`config.mk`:
```
export PLATFORM = asap7
export DESIGN_NAME = uart_rcv
export DESIGN_NICKNAME = d
export VERILOG_FILES = /design/src/rtl/uart_pkg.sv /design/src/rtl/uart_sync2.sv /design/src/rtl/uart_rcv.sv
export SDC_FILE = /design/constraint.sdc
export NUM_CORES = 1
export LEC_CHECK = 0
export BUFFER_PORTS_ARGS = -buffer_cell BUFx2_ASAP7_75t_R
export CAP_MARGIN = 20
export CORE_MARGIN = 3
export CORE_UTILIZATION = 40
export CORNER = BC
export CTS_BUF_LIST = BUFx8_ASAP7_75t_R BUFx16f_ASAP7_75t_R
export DETAILED_ROUTE_END_ITERATION = 7
export MAX_ROUTING_LAYER = M5
export PLACE_DENSITY_LB_ADDON = 0.3
export REMOVE_ABC_BUFFERS = 1
export SETUP_SLACK_MARGIN = 40.0
export SKIP_LAST_GASP = 1
export SLEW_MARGIN = 30
export SYNTH_ARGS = -nofsm -noshare
export SYNTH_HDL_FRONTEND = slang
export SYNTH_SLANG_ARGS = --single-unit
```
`constraint.sdc`:
```
# times in ps, capacitances in fF
create_clock -name clk -period 312 [get_ports clk]
set_input_delay 46.8 -clock clk [delete_from_list [all_inputs] [get_ports clk]]
set_output_delay 46.8 -clock clk [all_outputs]
set_load 5 [all_outputs]
```
`src/rtl/uart_pkg.sv`:
```
// Shared types and constants for the UART receive path.
package uart_pkg;

   localparam int DEFAULT_BAUD_DIV = 2604;
   localparam int FRAME_BITS       = 8;

   typedef enum logic [1:0] {
      IDLE,
      START,
      DATA,
      STOP
   } rx_state_e;

endpackage

```
`src/rtl/uart_sync2.sv`:
```
// Two-flop synchronizer for one asynchronous input; both stages reset to 1 (line idle level).
module uart_sync2 (
   input  logic clk,
   input  logic rst,
   input  logic d,
   output logic q
);

   logic meta_q, meta_d;
   logic sync_q, sync_d;

   always_comb begin
      meta_d = d;
      sync_d = meta_q;
   end

   always_ff @(posedge clk) begin
      if (rst) begin
         meta_q <= 1'b1;
         sync_q <= 1'b1;
      end else begin
         meta_q <= meta_d;
         sync_q <= sync_d;
      end
   end

   assign q = sync_q;

endmodule

```
`src/rtl/uart_rcv.sv`:
```
// 8N1 UART receiver: mid-bit sampling of RX into parallel bytes with a rdy handshake.
// Optional stop-bit check enabled by defining UART_RCV_FRAMING_ERR_EN.
module uart_rcv
   import uart_pkg::*;
#(
   parameter int BAUD_DIV = DEFAULT_BAUD_DIV
) (
   input  logic       clk,
   input  logic       rst,
   input  logic       RX,
   input  logic       clr_rdy,
   output logic [7:0] rx_data,
   output logic       rdy,
   output logic       frm_err
);

   localparam int              HALF_DIV  = BAUD_DIV / 2;
   localparam int              CW        = $clog2(BAUD_DIV);
   localparam logic [CW-1:0]   HALF_LOAD = CW'(HALF_DIV - 1);
   localparam logic [CW-1:0]   BAUD_LOAD = CW'(BAUD_DIV - 1);
   localparam logic [3:0]      LAST_BIT  = 4'(FRAME_BITS - 1);

   rx_state_e             state_q, state_d;
   logic [CW-1:0]         baud_cnt_q, baud_cnt_d;
   logic [3:0]            bit_cnt_q, bit_cnt_d;
   logic [FRAME_BITS-1:0] shift_q, shift_d;
   logic [7:0]            rx_data_q, rx_data_d;
   logic                  rdy_q, rdy_d;
   logic                  rx_prev_q, rx_prev_d;
   logic                  rx_sync;
   logic                  start_det;
   logic                  baud_zero;
   logic                  rdy_set;

   uart_sync2 u_rx_sync (
      .clk (clk),
      .rst (rst),
      .d   (RX),
      .q   (rx_sync)
   );

   assign start_det = (state_q == IDLE) && !rx_sync && rx_prev_q;
   assign baud_zero = (baud_cnt_q == '0);

   always_ff @(posedge clk) begin
      if (rst) state_q <= IDLE;
      else     state_q <= state_d;
   end

   always_comb begin
      state_d = state_q;
      unique case (state_q)
         IDLE:  if (start_det) state_d = START;
         START: if (baud_zero) state_d = rx_sync ? IDLE : DATA;
         DATA:  if (baud_zero && (bit_cnt_q == LAST_BIT)) state_d = STOP;
         STOP:  if (baud_zero) state_d = IDLE;
         default: state_d = IDLE;
      endcase
   end

   // Counters reload at zero rather than wrapping, so every sample lands mid-bit.
   always_comb begin
      baud_cnt_d = baud_cnt_q;
      bit_cnt_d  = bit_cnt_q;
      shift_d    = shift_q;
      rx_data_d  = rx_data_q;
      rx_prev_d  = rx_sync;
      rdy_set    = 1'b0;
      unique case (state_q)
         IDLE: begin
            if (start_det) begin
               baud_cnt_d = HALF_LOAD;
               bit_cnt_d  = '0;
            end
         end
         START: begin
            baud_cnt_d = baud_zero ? BAUD_LOAD : baud_cnt_q - CW'(1);
         end
         DATA: begin
            if (baud_zero) begin
               shift_d    = {rx_sync, shift_q[FRAME_BITS-1:1]};
               bit_cnt_d  = bit_cnt_q + 4'd1;
               baud_cnt_d = BAUD_LOAD;
            end else begin
               baud_cnt_d = baud_cnt_q - CW'(1);
            end
         end
         STOP: begin
            if (baud_zero) begin
               rx_data_d = shift_q;
               rdy_set   = 1'b1;
            end else begin
               baud_cnt_d = baud_cnt_q - CW'(1);
            end
         end
         default: begin
            baud_cnt_d = '0;
         end
      endcase
      rdy_d = rdy_set | (rdy_q & ~(clr_rdy | start_det));
   end

   always_ff @(posedge clk) begin
      if (rst) begin
         baud_cnt_q <= '0;
         bit_cnt_q  <= '0;
         shift_q    <= '0;
         rx_data_q  <= '0;
         rdy_q      <= 1'b0;
         rx_prev_q  <= 1'b1;
      end else begin
         baud_cnt_q <= baud_cnt_d;
         bit_cnt_q  <= bit_cnt_d;
         shift_q    <= shift_d;
         rx_data_q  <= rx_data_d;
         rdy_q      <= rdy_d;
         rx_prev_q  <= rx_prev_d;
      end
   end

`ifdef UART_RCV_FRAMING_ERR_EN
   logic frm_err_q, frm_err_d;

   // Follows rdy: set with each delivered byte, cleared by the same events.
   always_comb begin
      frm_err_d = frm_err_q;
      if (rdy_set)                   frm_err_d = ~rx_sync;
      else if (clr_rdy || start_det) frm_err_d = 1'b0;
   end

   always_ff @(posedge clk) begin
      if (rst) frm_err_q <= 1'b0;
      else     frm_err_q <= frm_err_d;
   end

   assign frm_err = frm_err_q;
`else
   assign frm_err = 1'b0;
`endif

   assign rx_data = rx_data_q;
   assign rdy     = rdy_q;

endmodule

```
==> impl_metrics.csv, run 1 <==
group,metric,value,unit
run_status,outcome,"finished, final reports clean",
cts,cts_resized,0,
synth,synth-seq-area-share,41.37,%
timing,finalSetupViolCount,0,
routing,drc,0,
cts,cts_tree,"built",
critical_path,required,340,ps
final_layout,area_delta_synth_final,10.07,%
placement,dp_hpwl,313.7,um
power_and_ir_drop,pwr-share-clk,32.8,%
critical_path,endpoint,"baud_cnt_q[7]$_SDFFE_PP0P_",
timing,skew,1.484,ps
cts,clkSlewWorstSetupHoldPaths,11,ps
timing,setup_tns,0,ps
timing,fin_crit,231.1,ps
final_layout,drive_gt1_share,30.37,%
run,maxCapViolCount,0,
final_layout,finalNonFillerCells,272,
critical_path,start_kind,"flop",
critical_path,crit_path_end_kind,"flop",
placement,gp_congestion,0.5820,
critical_path,critPathMaxStageDelay,51,ps
routing,wl_per_cell,1.574,um
power_and_ir_drop,ir_worst_vdd,2743,uV
cts,clk_latency,36,ps
routing,vias,1647,
critical_path,crit_type,"flop to flop",
cts,postCtsSetupBuffers,0,
synth,synth_cell_type_count,34,
global_routing,grt_pass1_wl,723,um
synth,postSynthCellCount,202,
routing,ant_nets,0,
floorplan,die_area,201.1,um2
routing,drt_iter0_markers,47,
cts,cts_root_buf,"BUFx8",
routing,wirelength_m2,189,um
cts,cts_buffers,5,
synth,synthArstFlopShare,0,%
final_layout,layout.nets,218,
power_and_ir_drop,p_per_area,13930,nW/um2
cts,cts_htree_levels,2,
critical_path,crit_chain,"AND4x2, AND4x2, BUFx3, OR4x1, XNOR2x2, NOR2x1",
global_routing,gr-usage-all-layers,3.578,%
floorplan,start_util,41.95,%
timing,layout_setup_ws,80.90,ps
floorplan,row_count,29,
cts,cts.sinks,38,
routing,wl_m4,21,um
timing,timing.final.max_slew_violations,0,
critical_path,r2r_slack,81,ps
synth,syn_area_per_cell,0.1326,um2
timing,fmaxAchievable,4327,MHz
critical_path,slowest_stage,"DFFHQNx1",
global_routing,grt_overflow,0,
power_and_ir_drop,pwr-share-comb,18.1,%
timing,maxSlewHeadroom,59.73,%
placement,dpl.cell_count,265,
synth,yosys_warnings,1,
floorplan,die_w,14.18,um
synth,ys_seq_elements,38,
power_and_ir_drop,intPower,0.3011,mW
critical_path,rr_startpoint,"baud_cnt_q[0]$_SDFFE_PP0P_",
synth,synth_area,26.78,um2
floorplan,dieHeight,14.18,um
min_path,hp-start,"RX",
power_and_ir_drop,pwr-share-seq,49.1,%
floorplan,io_pins,14,
final_layout,final_common_cell,"DFFHQNx1",
floorplan,core_area,63.85,um2
synth,synth-main-ff-cell,"DFFHQNx1",
min_path,hp-class,"input pin to flop",
cts,clock_path_buffers,2,
critical_path,worst_ep_arrival_time,260,ps
timing,period_share,74.07,%
cts,postCtsHoldBufs,0,
final_layout,final_cell_mix,"38 x DFFHQNx1, 29 x INVx1, 25 x NAND2x1",
routing,wl_m3,204,um
power_and_ir_drop,p_switching,0.1095,mW
critical_path,r2r_cells,6,
timing,report.final.hold_viol_count,0,
routing,first_pass_iters,2,
routing,via_per_inst,6.055,
placement,port_buffers,12,
power_and_ir_drop,sw_frac_of_total,26.67,%
critical_path,worstPathMaxFanout,12,
global_routing,grt_max_degree,28,
timing,rsz0062_at_grt,"false",
final_layout,n_antenna_cell,0,
global_routing,grt_pass1_vias,1576,
routing,drt-total-wl,428,um
placement,dp_slack,74.75,ps
critical_path,crit_path_frequent_cell,"AND4x2",
critical_path,worstSetupStartpoint,"baud_cnt_q[0]$_SDFFE_PP0P_",
critical_path,reg2reg_to,"baud_cnt_q[7]$_SDFFE_PP0P_",
timing,worstMarginPinSlew,128.9,ps
power_and_ir_drop,p_leak,19.16,nW
worst max-delay path, delay by kind of cell, from the launching register on:
kind | cells | cell delay (ps)
xor+xnor | 1 | 26
buf+inv | 1 | 29
flops | 1 | 51
simple gates | 4 | 115
routing by layer:
layer,up-vias,share of wire [%],track usage [%]
M1,711,-,-
M2,879,44,6.143
M3,45,48,5.227
M4,12,4.9,0.8578
M5,0,3.3,1.115
M6,0,0,-
M7,-,0,-
cell usage after synthesis (2+ instances only):
master    count  area, um2
AOI21x1       5     0.5832
AND4x2        4     0.4666
OAI21x1       6     0.6998
AOI211x1      2     0.3499
AO21x1       11     0.9623
NAND2x1      25      2.187
NOR2x1        8     0.6998
BUFx6f        2     0.2916
OR3x1         3     0.2624
OR2x2         2     0.1750
INVx1        27      1.181
AO32x1        3     0.3499
DFFHQNx1     38      11.08
OA211x2      19      2.216
AND3x1        8     0.6998
AND4x1        2     0.2041
XNOR2x2       3     0.4811
AND2x2        6     0.5249
NOR3x1        2     0.3208
BUFx2         5     0.3645
NOR2x2        2     0.2916
AND5x1        2     0.2333
OA21x2        6     0.6124
power groups by stage:
stage / Combinational [mW] / Sequential (mW) / Clock (mW)
finish: 0.0744 / 0.202 / 0.135
global route: 0.0786 / 0.202 / 0.141
CTS: 0.0746 / 0.202 / 0.137
detailed placement: 0.0743 / 0.207 / 0
global placement: 0.0743 / 0.207 / 0
floorplan: 0.0660 / 0.206 / 0
how the worst min path moves through the flow:
| stage | to | cells after the start |
|---|---|---|
| after floorplan | u_rx_sync.q$_SDFF_PP1_ | 1 |
| after global placement | u_rx_sync.q$_SDFF_PP1_ | 1 |
| after detailed placement | u_rx_sync.q$_SDFF_PP1_ | 1 |
| after CTS | u_rx_sync.meta_q$_SDFF_PP1_ | 2 |
| after global routing | u_rx_sync.meta_q$_SDFF_PP1_ | 2 |
| final | u_rx_sync.meta_q$_SDFF_PP1_ | 2 |
stage by stage:
stage                     power (mW)  cell area [um2]  hold WS, ps  util, %
after CTS                     0.4129            29.48        24.24    46.17
after global routing          0.4220            29.48        24.41    46.17
after global placement        0.2814            28.52        30.42    44.67
final                         0.4107            29.48        24.85    46.17
after detailed placement      0.2815            28.52        30.82    44.67
after floorplan               0.2723            25.78        30.38        -
cell type report:
class / count / area [um2]
inverter: 27 / 1.181
tap: 58 / 1.691
clock buffer: 5 / 0.8748
multi-input combinational: 127 / 13.47
clock inverter: 2 / 0.08748
tie: 1 / 0.04374
sequential: 38 / 11.08
fill: 332 / 34.37
timing repair buffer: 14 / 1.050
flip-flops by register name, summed over array words and instances (netlist names):
signal            cells
baud_cnt_q           12
bit_cnt_q             4
rdy                   1
rx_data               8
rx_prev_q             1
shift_q               8
state_q               2
u_rx_sync.meta_q      1
u_rx_sync.q           1
cell families (layout without fill, tap and decap cells):
group	after synthesis	in the layout	share of synthesized area, %
other	1	1	0.1633
flip-flops	38	38	41.37
buffers and inverters	36	48	8.165
XOR/XNOR	3	3	1.796
AND/OR/NAND/NOR	70	70	25.64
AO/OA/AOI/OAI	54	54	22.86
No activity file was read; power rests on OpenSTA's default activity.
==> run 2: changes to the inputs <==
- clock period: 312 -> 190 ps (I/O delays scaled with it)
==> run 2 against run 1 <==
  * Hold slack got worse by 20 ps
  * Clock skew rose by 0.65 ps
  * Non-clock buffer count up 26
  * Sequential share of layout area is 3.6 points lower
  * Final cell count up 9.9%
  * Cell area grew 11%
  * Critical endpoint is now baud_cnt_q[10]$_SDFFE_PP0P_
  * Sequential cell count unchanged
  * Clock-buffer cell count rose by 2
  * Global-route usage increased by 0.19 points
  * Total power increased by 94%
  * Sequential power is 61% higher
==> impl_metrics.csv, run 2 (synthesized netlist as in run 1, its figures left out) <==
group,metric,value,unit
run_status,outcome,"finished, final reports clean",
timing,finalHoldWorstSlack,5.051,ps
final_layout,design_area,32.59,um2
routing,first_pass_iters,2,
global_routing,grt_max_degree,18,
run,maxCapViolCount,0,
critical_path,required,214,ps
critical_path,slowest_stage,"DFFHQNx1",
floorplan,io_pins,14,
placement,dp_hpwl,334,um
routing,wl_m4,22,um
cts,cts_htree_levels,2,
timing,setup_tns,0,ps
critical_path,start_kind,"flop",
critical_path,worstPathMaxFanout,5,
critical_path,worst_ep_arrival_time,204,ps
global_routing,grt_pass1_vias,1692,
critical_path,crit_chain,"AND4x2, BUFx3, NAND2x1, OR5x1, OA211x2, AOI211x1",
cts,clk_latency,37,ps
floorplan,core_area,63.85,um2
cts,postCtsHoldBufs,0,
routing,drc,0,
routing,ant_nets,0,
global_routing,grt_pass1_wl,758,um
timing,maxSlewHeadroom,86.21,%
floorplan,row_count,29,
final_layout,area_delta_synth_final,21.67,%
final_layout,largest_register_ffs,12,
power_and_ir_drop,p_per_area,24440,nW/um2
timing,fmaxAchievable,5557,MHz
routing,vias,1782,
critical_path,critical_path_buf_inv_count,1,
timing,fin_crit,180.0,ps
cts,clock_path_buffers,2,
routing,wl_per_cell,1.542,um
final_layout,layout.nets,244,
final_layout,top_register,"baud_cnt_q",
floorplan,die_w,14.18,um
timing,rsz0062_at_grt,"true",
cts,clkSlewWorstSetupHoldPaths,12,ps
final_layout,final_util,51.04,%
routing,drt_iter0_markers,26,
cts,cts_buffers,5,
floorplan,die_area,201.1,um2
critical_path,critPathMaxStageDelay,42,ps
min_path,hp-class,"input pin to flop",
routing,wl_m3,211,um
final_layout,final_common_cell,"DFFHQNx1",
critical_path,crit_path_end_kind,"flop",
floorplan,start_util,41.95,%
routing,wirelength_m2,207,um
placement,placedInstanceArea,29.83,um2
final_layout,final_cell_mix,"38 x DFFHQNx1, 27 x INVx1, 26 x BUFx3",
routing,top_layer,"M5",
cts,cts_tree,"built",
final_layout,n_antenna_cell,0,
critical_path,crit_type,"flop to flop",
timing,timing.final.max_slew_violations,0,
global_routing,gr-usage-all-layers,3.767,%
power_and_ir_drop,ir_worst_vdd,6360,uV
timing,report.final.hold_viol_count,0,
placement,gp_congestion,0.5649,
cts,cts.sinks,38,
global_routing,grt_overflow,0,
timing,period_share,94.71,%
timing,skew,2.132,ps
power_and_ir_drop,p_leak,22.66,nW
timing,worstMarginPinSlew,44.12,ps
routing,via_per_inst,5.960,
cts,cts_root_buf,"BUFx8",
critical_path,path_delay_family,"simple AND/OR/NAND/NOR gates",
placement,port_buffers,12,
final_layout,drive_gt1_share,39.83,%
timing,finalSetupViolCount,0,
routing,drt-total-wl,461,um
floorplan,dieHeight,14.18,um
## run 2: worst register-to-register path, stage by stage (launching register included)
cell and delay [ps]:
DFFHQNx1 42, AND4x2 29, BUFx3 18, NAND2x1 7, OR5x1 32, OA211x2 29
AOI211x1 11
## run 2: final cells by class
| cell class | instances | area [um2] |
|---|---|---|
| tap | 58 | 1.691 |
| timing repair buffer | 40 | 3.441 |
| clock buffer | 7 | 1.371 |
| inverter | 27 | 1.181 |
| sequential | 38 | 11.08 |
| multi-input combinational | 127 | 13.72 |
| tie | 1 | 0.04374 |
| fill | 316 | 31.26 |
| clock inverter | 1 | 0.05832 |
## run 2: report_power, final
group	total (mW)	leakage (nW)	internal, mW	switching [mW]
logic	0.170	15.2	0.0863	0.0833
registers	0.326	6.15	0.318	0.00832
clock network	0.300	1.27	0.191	0.109
## run 2: worst paths after layout
| check | slack (ps) | startpoint | cells after the start | end |
|---|---|---|---|---|
| worst max register to register | 10 | baud_cnt_q[2]$_SDFFE_PP0P_ | 6 | baud_cnt_q[10]$_SDFFE_PP0P_ |
| worst max-delay path | 10 | baud_cnt_q[2]$_SDFFE_PP0P_ | 6 | baud_cnt_q[10]$_SDFFE_PP0P_ |
| worst min-delay path | 5 | RX | 2 | u_rx_sync.meta_q$_SDFF_PP1_ |
| worst min register to register | 31 | u_rx_sync.meta_q$_SDFF_PP1_ | 1 | u_rx_sync.q$_SDFF_PP1_ |
## run 2: repair_timing
action	CTS	global route
setup buffers	10	1
resized for setup	4	1
setup endpoints to repair	35	35
pin swaps	13	2
## run 2: metrics by stage
step	cells	setup WS [ps]	power, mW
2_1_floorplan	193	-39.46	0.4471
3_5_place_dp	280	0.08285	0.4874
5_1_grt	299	4.961	0.8180
4_1_cts	298	11.58	0.7979
3_3_place_gp	280	1.277	0.4872
6_report	299	10.05	0.7962
## run 2: routing by layer
| layer | up-vias | global-route usage (%) |
|---|---|---|
| M4 | 12 | 0.7979 |
| M2 | 951 | 6.307 |
| M5 | 0 | 1.440 |
| M1 | 764 | - |
| M7 | - | - |
| M6 | 0 | - |
| M3 | 55 | 5.529 |
==> run 3: changes to the inputs <==
--- a/config.mk
+++ b/config.mk
@@ -16,5 +16,5 @@
 export PLACE_DENSITY_LB_ADDON = 0.3
 export REMOVE_ABC_BUFFERS = 1
-export SETUP_SLACK_MARGIN = 40.0
+export SETUP_SLACK_MARGIN = 10.0
 export SKIP_LAST_GASP = 1
 export SLEW_MARGIN = 30
==> constraint.sdc (replaced) <==
# times in ps, capacitances in fF
create_clock -name clk -period 190 [get_ports clk]
set_input_delay 9.5 -clock clk [delete_from_list [all_inputs] [get_ports clk]]
set_output_delay 9.5 -clock clk [all_outputs]
set_load 5 [all_outputs]
==> run 3 against run 2 <==
  * Global-route usage decreased by 0.058 points
  * Hold slack got worse by 1.4 ps
  * Setup slack improved by 1.6 ps
  * Cell area decreased by 1.7%
  * Core utilization decreased by 0.85 points
  * Non-clock buffer count decreased by 5
  * Register-to-register slack improved by 2 ps
  * Clock skew decreased by 0.47 ps
  * Sequential power about the same
  * Final cell count decreased by 1.3%
  * Highest routed layer unchanged
==> impl_metrics.csv, run 3 (synthesized netlist as in run 1, its figures left out) <==
group,metric,value,unit
critical_path,worstPathMaxFanout,5,
timing,maxSlewHeadroom,77.87,%
floorplan,die_w,14.18,um
floorplan,dieHeight,14.18,um
critical_path,start_kind,"flop",
floorplan,row_count,29,
timing,period_share,93.87,%
cts,cts_buffers,5,
final_layout,layout.nets,240,
final_layout,drive_gt1_share,38.40,%
placement,port_buffers,12,
timing,setup_tns,0,ps
cts,cts_tree,"built",
global_routing,grt_pass1_wl,748,um
routing,drt_iter0_markers,32,
min_path,hp-class,"input pin to flop",
cts,cts.sinks,38,
timing,timing.final.max_slew_violations,0,
timing,fmaxAchievable,5607,MHz
timing,worstMarginPinSlew,70.81,ps
final_layout,top_register,"baud_cnt_q",
global_routing,grt_max_degree,18,
routing,ant_nets,0,
critical_path,crit_path_end_kind,"flop",
routing,drc,0,
critical_path,required,214,ps
final_layout,final_common_cell,"DFFHQNx1",
floorplan,core_area,63.85,um2
cts,cts_root_buf,"BUFx8",
timing,layout_setup_ws,11.64,ps
routing,drt-total-wl,450,um
timing,finalSetupViolCount,0,
timing,rsz0062_at_grt,"true",
final_layout,final_cell_mix,"38 x DFFHQNx1, 27 x INVx1, 26 x NAND2x1",
final_layout,final_util,50.19,%
routing,via_per_inst,5.997,
power_and_ir_drop,ir_worst_vdd,5066,uV
power_and_ir_drop,power.total,0.7926,mW
cts,clk_latency,36,ps
placement,dp_hpwl,330.9,um
cts,clock_path_buffers,2,
final_layout,largest_register_ffs,12,
cts,cts_htree_levels,2,
timing,fin_crit,178.4,ps
cts,clkSlewWorstSetupHoldPaths,12,ps
routing,wl_per_cell,1.525,um
routing,first_pass_iters,4,
final_layout,area_delta_synth_final,19.65,%
floorplan,die_area,201.1,um2
global_routing,gr-usage-all-layers,3.709,%
timing,report.final.hold_viol_count,0,
floorplan,start_util,41.95,%
run,maxCapViolCount,0,
power_and_ir_drop,p_leak,21.94,nW
power_and_ir_drop,p_per_area,24730,nW/um2
global_routing,grt_pass1_vias,1635,
global_routing,grt_overflow,0,
timing,skew,1.659,ps
run_status,outcome,"finished, final reports clean",
placement,gp_congestion,0.5626,
routing,vias,1769,
critical_path,worst_ep_arrival_time,203,ps
floorplan,io_pins,14,
placement,dp_slack,2.146,ps
critical_path,crit_type,"flop to flop",
final_layout,n_antenna_cell,0,
## run 3: path summary, 6_finish.rpt
kind	start	slack [ps]	cells past startpoint	to
worst max register to register	baud_cnt_q[2]$_SDFFE_PP0P_	12	6	baud_cnt_q[10]$_SDFFE_PP0P_
worst max-delay path	baud_cnt_q[2]$_SDFFE_PP0P_	12	6	baud_cnt_q[10]$_SDFFE_PP0P_
worst min register to register	u_rx_sync.meta_q$_SDFF_PP1_	31	1	u_rx_sync.q$_SDFF_PP1_
worst min-delay path	rst	4	3	baud_cnt_q[9]$_SDFFE_PP0P_
## run 3: what timing repair did
item | CTS | global route
hold buffers | 3 | 0
pin swaps | 1 | 4
endpoints found under the setup margin | 7 | 14
endpoints found under the hold margin | 2 | 0
setup buffers | 2 | 1
cloned | 0 | 1
resized for setup | 2 | 2
## run 3: cell type report
class,instances,area [um2]
multi-input cells,128,13.69
tie cells,1,0.04374
clock buffers,7,1.371
well taps,58,1.691
flip-flops and latches,38,11.08
repair buffers,35,2.931
inverters,27,1.181
fillers,358,31.80
clock inverters,1,0.05832
## run 3: metal layers
metal	up-vias	share of wire (%)	wire length (um)	track usage (%)
M1	757	-	-	-
M2	936	45	203	6.583
M3	63	47	210	5.211
M4	13	5.3	24	0.9376
M5	0	2.2	10	1.135
M6	0	0	0	-
M7	-	0	0	-
## run 3: power breakdown
| part | internal [mW] | switching (mW) | leakage (nW) |
|---|---|---|---|
| logic | 0.0831 | 0.0820 | 14.5 |
| clock network | 0.191 | 0.110 | 1.27 |
| registers | 0.318 | 0.00834 | 6.15 |
| total | 0.592 | 0.200 | 21.9 |
## run 3: critical path, cell delays in order (launching register included)
cell	delay, ps
DFFHQNx1	43
AND4x2	29
BUFx3	18
NAND2x1	7
OR5x1	31
OA211x2	28
AOI211x1	10
## run 3: per-stage QoR
| stage | instance area (um2) | hold WS [ps] | std cells |
|---|---|---|---|
| CTS | 31.83 | 3.782 | 293 |
| detailed placement | 29.89 | 25.72 | 280 |
| finish | 32.05 | 3.699 | 295 |
| global route | 32.05 | 4.431 | 295 |
| floorplan | 25.78 | 4.234 | 193 |
| global placement | 29.89 | 25.57 | 280 |
